===== config.mk =====
export PLATFORM = asap7
export DESIGN_NAME = rf_scoreboard
export DESIGN_NICKNAME = d
export VERILOG_FILES = /design/src/rtl/rf_scoreboard.sv
export SDC_FILE = /design/constraint.sdc
export NUM_CORES = 2
export LEC_CHECK = 0
export BUFFER_PORTS_ARGS = -buffer_cell BUFx2_ASAP7_75t_R
export CORE_ASPECT_RATIO = 1.5
export CORE_MARGIN = 1.5
export CORE_UTILIZATION = 24
export CORNER = WC
export CTS_CLUSTER_DIAMETER = 20
export DETAILED_ROUTE_END_ITERATION = 10
export GPL_ROUTABILITY_DRIVEN = 0
export PLACE_DENSITY_LB_ADDON = 0.08
export SETUP_SLACK_MARGIN = 2.0
export SYNTH_ARGS = -nofsm -noshare
export SYNTH_HDL_FRONTEND = slang
export SYNTH_SLANG_ARGS = --single-unit

===== constraint.sdc =====
# times in ps, capacitances in fF
create_clock -name CLK -period 15210 [get_ports CLK]
set_input_delay 760.5 -clock CLK [delete_from_list [all_inputs] [get_ports CLK]]
set_output_delay 760.5 -clock CLK [all_outputs]
set_load 5 [all_outputs]

===== src/rtl/rf_scoreboard.sv =====
// Multi-read-port register file with a per-register pending-write scoreboard.
// Decode reserves destinations; writeback writes results and releases them.
module rf_scoreboard #(
  parameter int AWL     = 5,
  parameter int DWL     = 32,
  parameter int NRP     = 2,
  parameter int ZERO_R0 = 1,
  parameter int BYPASS  = 1
) (
  input  logic                 CLK,
  input  logic                 RST,
  input  logic                 RFWE,
  input  logic [AWL-1:0]       RFWA,
  input  logic [DWL-1:0]       RFWD,
  input  logic                 RSVE,
  input  logic [AWL-1:0]       RSVA,
  output logic                 RSVACK,
  input  logic [NRP*AWL-1:0]   RFRA,
  output logic [NRP*DWL-1:0]   RFRD,
  output logic [NRP-1:0]       RFBSY,
  output logic [AWL:0]         PCNT
);

  localparam int DEPTH = 2 ** AWL;

  logic [DWL-1:0]   mem_q [DEPTH];
  logic [DEPTH-1:0] busy_q, busy_d;
  logic [AWL:0]     pcnt_q, pcnt_d;

  logic wr_r0, rsv_r0;
  logic wr_en, rsv_set;
  logic inc, dec;

  assign wr_r0  = (ZERO_R0 != 0) && (RFWA == '0);
  assign rsv_r0 = (ZERO_R0 != 0) && (RSVA == '0);
  assign wr_en  = RFWE && !wr_r0;

  // Handshake: RSVE is the request, RSVACK the same-cycle grant. A reservation
  // takes effect only on an edge where both are high; a refused requester
  // simply holds RSVE and retries. A write to the same address in the same
  // cycle frees the slot, so the new reservation is granted immediately.
  assign RSVACK  = RSVE && (rsv_r0 || !busy_q[RSVA] || (RFWE && (RFWA == RSVA)));
  assign rsv_set = RSVACK && !rsv_r0;

  always_comb begin
    busy_d = busy_q;
    if (wr_en)   busy_d[RFWA] = 1'b0;
    if (rsv_set) busy_d[RSVA] = 1'b1;
  end

  // Count only real 0->1 and 1->0 transitions of the busy vector.
  assign inc = rsv_set && !busy_q[RSVA];
  assign dec = wr_en && busy_q[RFWA] && !(rsv_set && (RSVA == RFWA));

  assign pcnt_d = pcnt_q + (AWL+1)'(inc) - (AWL+1)'(dec);

  always_ff @(posedge CLK or posedge RST) begin
    if (RST) begin
      for (int i = 0; i < DEPTH; i++) mem_q[i] <= '0;
      busy_q <= '0;
      pcnt_q <= '0;
    end else begin
      if (wr_en) mem_q[RFWA] <= RFWD;
      busy_q <= busy_d;
      pcnt_q <= pcnt_d;
    end
  end

  assign PCNT = pcnt_q;

  for (genvar p = 0; p < NRP; p++) begin : g_rd
    logic [AWL-1:0] ra;
    logic [DWL-1:0] rd;
    logic           bsy;

    assign ra = RFRA[p*AWL +: AWL];

    // Hardwired zero has priority over the write-through path.
    always_comb begin
      rd  = mem_q[ra];
      bsy = busy_q[ra];
      if ((BYPASS != 0) && RFWE && (RFWA == ra)) begin
        rd  = RFWD;
        bsy = 1'b0;
      end
      if ((ZERO_R0 != 0) && (ra == '0)) begin
        rd  = '0;
        bsy = 1'b0;
      end
    end

    assign RFRD[p*DWL +: DWL] = rd;
    assign RFBSY[p]           = bsy;
  end

endmodule


; ---- Word-level counts from Yosys, hierarchy flattened
; Index checks and enable logic that the tools add are counted.
[word_totals]
reg_bits = 1062
input_bits = 56
output_inout_bits = 73
wordCells = 110
[classes]
addsub = 2
magnitude_cmp = 10
eq_ne = 4
mux = 31
bitwise_logic = 6
n_reduce_logical = 23
[op_table]
columns = cell, n
row1 = 1024-bit bitwise mux, 1
row2 = 32-bit two-way mux, 11
row3 = 32-bit binary-select mux with 5-bit select, 2
row4 = 32-bit demux with 5-bit select, 1
row5 = 32-bit bitwise AND, 1
row6 = 32-bit inverter, 1
row7 = 32-bit bitwise OR, 1
row8 = "5-bit by 6-bit less-than comparator with 1-bit output, second input constant", 4
row9 = 1-bit binary-select mux with 5-bit select, 4
row10 = 5-bit == test, 4
row11 = 5-bit logical NOT, 4
row12 = "6-bit greater-or-equal comparator, second input constant", 3
row13 = 5-bit inverter with 6-bit output, 3
row14 = 1-bit logical AND, 13
row15 = 1-bit demux with 5-bit select, 2
row16 = "5-bit by 1-bit greater-or-equal comparator with 1-bit output, second input constant", 2
row17 = 1-bit two-way mux, 10
row18 = 6-bit by 1-bit adder with 6-bit output, 1
row19 = "6-bit by 1-bit less-than comparator with 1-bit output, second input constant", 1
row20 = 6-bit by 1-bit subtractor with 6-bit output, 1
row21 = 1-bit logical NOT, 4
row22 = 1-bit logical OR, 2

; ---- Longest topological paths before layout
[logic_depth]
ltp_word = 11
mapped_depth = 16
mapped_depth_nobuf = 14

; ---- Least setup slack after synthesis
; OpenSTA, ideal clock, no wires.
[synth_timing]
kind = input port to output port
startpoint = input port RFRA[5]
endpoint = output port RFBSY[1]
t_arrival_ps = 1247.0
required_time_ps = 14449.5
setup_slack_ps = 13202.5
stages = 12
path_buffers = 6
cell_sequence = BUFx3 > BUFx3 > BUFx2 > BUFx2 > BUFx2 > NOR2x1 > AO21x1 > AO21x1 > OA211x2 > OR3x1 > AND4x1 > BUFx2
[synth_between]
elab_chain_len = 4
elab_cells_between_ends = 7
classes_between = eq/ne: 1 / mux: 4 / reduce/logical: 2
[synth_lines]
columns = item, line_no
row1 = "start, declared", 18  ; input logic [NRP*AWL-1:0] RFRA,
row2 = 1-bit binary-select mux with 5-bit select or 5-bit == test (tied branches), "81, 82"
row3 = 1-bit two-way mux (implied by the code) or 1-bit logical AND (tied branches), "81, 82"
row4 = 1-bit two-way mux, 82  ; if ((BYPASS != 0) && RFWE && (RFWA == ra)) begin
row5 = 1-bit two-way mux *, 86  ; if ((ZERO_R0 != 0) && (ra == '0)) begin
row6 = "end, declared", 20  ; output logic [NRP-1:0] RFBSY,
; Mark *: on every way between the ends. The rest lies on a longest branch, timed or not. The select of a mux whose other input is x is not followed.

==> impl_metrics.json <==
{
  "clk_pin_slew_worst_paths_ps": 20,
  "die_area_sq_um": 4540,
  "ir_worst_vdd_uv": 126,
  "cts_tree": "built",
  "postCtsSetupRepairBufs": 0,
  "max_freq_ghz": 0.413,
  "cp.arrival_ps": 1663,
  "finalSetupViolations": 0,
  "p_leak_nw": 9640,
  "fin_crit_ps": 2424,
  "initial_utilization": 0.241,
  "slew_headroom": 0.0616,
  "cts_buffers": 67,
  "maxCapViolations": 0,
  "critPathMaxFanout": 61,
  "endpoint": "RFRD[28]",
  "r2r_slack_ps": 14464,
  "htree_num_levels": 3,
  "wl_per_cell_um": 4.80,
  "ctsResizeCount": 0,
  "grt_pass1_wl_um": 57900,
  "outcome": "complete, no violations",
  "drive_gt1_frac": 0.321,
  "grt_use_total": 0.112,
  "ys_ff_latch": 1029,
  "dp.cells": 9142,
  "root_buffer": "BUFx16f",
  "yosysWarningCount": 1,
  "syn_area_sq_um": 993,
  "max_slew.worst_pin.slew_ps": 300,
  "crit_path_end_kind": "output pin",
  "cts_buffer_depth": 3,
  "numPortBuffers": 128,
  "syn_to_final_growth_pct": 7.72,
  "hold_viol": 0,
  "min_path_type": "register to register",
  "ff2ff_path_depth": 14,
  "grt_pass1_vias": 68200,
  "ant_nets": 0,
  "wirelength_um": 44500,
  "hold_depth": 1,
  "drtIter0Drc": 2124,
  "start_kind": "primary input",
  "grt.overflow.total": 0,
  "ys_types": 41,
  "cellPowerDensity_nw_per_um2": 223,
  "setup.worst_path.start": "RFRA[0]",
  "reg2reg_to": "PCNT[4]",
  "rsz0062_at_grt": "false",
  "post-route-period-util": 0.159,
  "final.setup_skew_ps": 13.0,
  "antenna_cells": 0,
  "critical_path_class": "primary input to output pin",
  "first_pass_iters": 5,
  "rows": 291,
  "dpl.hpwl_um": 25600,
  "nNetsFinal": 8393,
  "slew_viol_final": 0,
  "fp.coreArea_sq_um": 4120,
  "syn_area_per_cell_sq_um": 0.128,
  "vias": 84800,
  "clk_latency_ps": 142,
  "hold_buffers": 0,
  "grt_max_degree": 80,
  "netlist_instances": 7741,
  "routed_via_density": 9.16,
  "ios": 129,
  "setup_tns_ps": 0,
  "fp.dieW_um": 55.5,
  "synth-seq-area-share": 0.393,
  "cts_num_sinks": 1029,
  "rr_startpoint": "busy_q[14]",
  "required_ps": 14450,
  "die_y_um": 81.8,
  "drc": 0,
  "fin_cells": 9262
}
==> cells in the final DEF, fill, tap and decap left out, types with 49 or more instances in the layout <==
| cell type | n |
|---|---|
| TIEHIx1 | 1029 |
| NAND2x1 | 1415 |
| NOR2x1 | 72 |
| BUFx24 | 67 |
| AND3x1 | 124 |
| OR3x1 | 447 |
| BUFx2 | 216 |
| DFFASRHQNx1 | 1029 |
| AO221x1 | 49 |
| AO21x1 | 753 |
| BUFx5 | 86 |
| OA211x2 | 953 |
| BUFx3 | 51 |
| OA21x2 | 1134 |
| INVx1 | 616 |
==> synthesized netlist by cell type <==
cell type | n | area (sq um)
AND2x2 | 39 | 3.41
AND3x1 | 124 | 10.8
AND4x1 | 24 | 2.45
AND5x1 | 4 | 0.467
AO21x1 | 753 | 65.9
AO221x1 | 49 | 7.14
AO22x1 | 16 | 2.10
AO31x2 | 4 | 0.933
AO32x1 | 32 | 3.73
AOI211x1 | 3 | 0.525
AOI21x1 | 4 | 0.467
AOI221x1 | 1 | 0.204
BUFx12f | 2 | 0.525
BUFx2 | 848 | 61.8
BUFx3 | 12 | 1.05
BUFx4f | 4 | 0.467
BUFx6f | 2 | 0.292
DFFASRHQNx1 | 1029 | 390
FAx1 | 1 | 0.204
INVx1 | 629 | 27.5
INVx2 | 1 | 0.0583
INVx3 | 1 | 0.0729
NAND2x1 | 1415 | 124
NAND3x1 | 1 | 0.160
NOR2x1 | 72 | 6.30
NOR2x2 | 1 | 0.146
NOR3x1 | 2 | 0.321
OA211x2 | 953 | 111
OA21x2 | 1134 | 116
OA33x2 | 9 | 1.31
OAI21x1 | 10 | 1.17
OAI22x1 | 42 | 6.12
OR2x2 | 33 | 2.89
OR3x1 | 447 | 39.1
OR3x2 | 1 | 0.102
OR4x1 | 19 | 1.94
OR5x1 | 2 | 0.233
TIEHIx1 | 1 | 0.0437
XNOR2x1 | 1 | 0.175
XNOR2x2 | 15 | 2.41
XOR2x2 | 1 | 0.160
==> worst min-delay path by stage <==
| stage | startpoint | to | slack [ps] |
|---|---|---|---|
| floorplan | busy_q[1] | busy_q[1] | 80 |
| global placement | busy_q[1] | busy_q[1] | 83 |
| detailed placement | busy_q[1] | busy_q[1] | 84 |
| CTS | busy_q[1] | busy_q[1] | 85 |
| global route | busy_q[1] | busy_q[1] | 88 |
| finish | PCNT[5] | PCNT[5] | 85 |
==> report_power, final <==
group	total [mW]	internal [mW]	switching (mW)
registers	0.0901	0.0764	0.0110
clock network	0.0666	0.0401	0.0257
logic	0.0814	0.0402	0.0350
total	0.238	0.157	0.0718
==> per-stage QoR <==
step | setup WS, ps | hold WS [ps] | power [mW] | utilization | instance area, sq um
after floorplan | 9364 | 79.7 | 0.166 | - | 1040
after global placement | 12830 | 83.5 | 0.172 | 0.251 | 1030
after detailed placement | 12827 | 84.5 | 0.172 | 0.251 | 1030
after CTS | 12828 | 84.6 | 0.239 | 0.260 | 1070
after global routing | 12776 | 88.0 | 0.245 | 0.260 | 1070
final | 12786 | 85.4 | 0.238 | 0.260 | 1070
==> registers in the layout (all words and copies together), names as in the netlist <==
| signal | count |
|---|---|
| mem_q | 992 |
| PCNT | 6 |
| busy_q | 31 |
==> metal layers <==
| metal | global-route usage | vias up | wire length (um) |
|---|---|---|---|
| M1 | - | 26800 | - |
| M2 | 0.253 | 52300 | 17000 |
| M3 | 0.250 | 5282 | 23300 |
| M4 | 0.0215 | 385 | 3360 |
| M5 | 0.0130 | 5 | 700 |
| M6 | 0 | 4 | 1 |
| M7 | 0.000325 | - | 14 |
==> cell type report <==
class | count | area (sq um)
flip-flops and latches | 1029 | 390
inverters | 631 | 28.2
fillers | 18800 | 3050
clock buffers | 106 | 34.6
multi-input cells | 5212 | 512
well taps | 875 | 25.5
tie cells | 1029 | 45.0
clock inverters | 14 | 1.75
repair buffers | 366 | 33.6
==> cells by family (layout without fill, tap and decap cells) <==
kind of cell,count (synthesis),after routing,share of synthesized area
simple gates,2184,2184,0.193
xor+xnor,17,17,0.00276
buf+inv,1499,1117,0.0924
flops,1029,1029,0.393
fa+ha+maj,1,1,0.000205
compound gates,3010,3010,0.319
other cells,1,1029,0.0000440
==> worst max-delay path, cell delays in order <==
cell and delay (ps):
BUFx8 46, BUFx5 114, BUFx5 114, BUFx3 117
AND2x2 61, AO21x1 33, OR2x2 35, OA211x2 54
OR3x1 45, OA211x2 62, INVx1 18, OA211x2 40
AO21x1 26, BUFx2 44
Note: power is estimated with default switching activity, not from simulation.
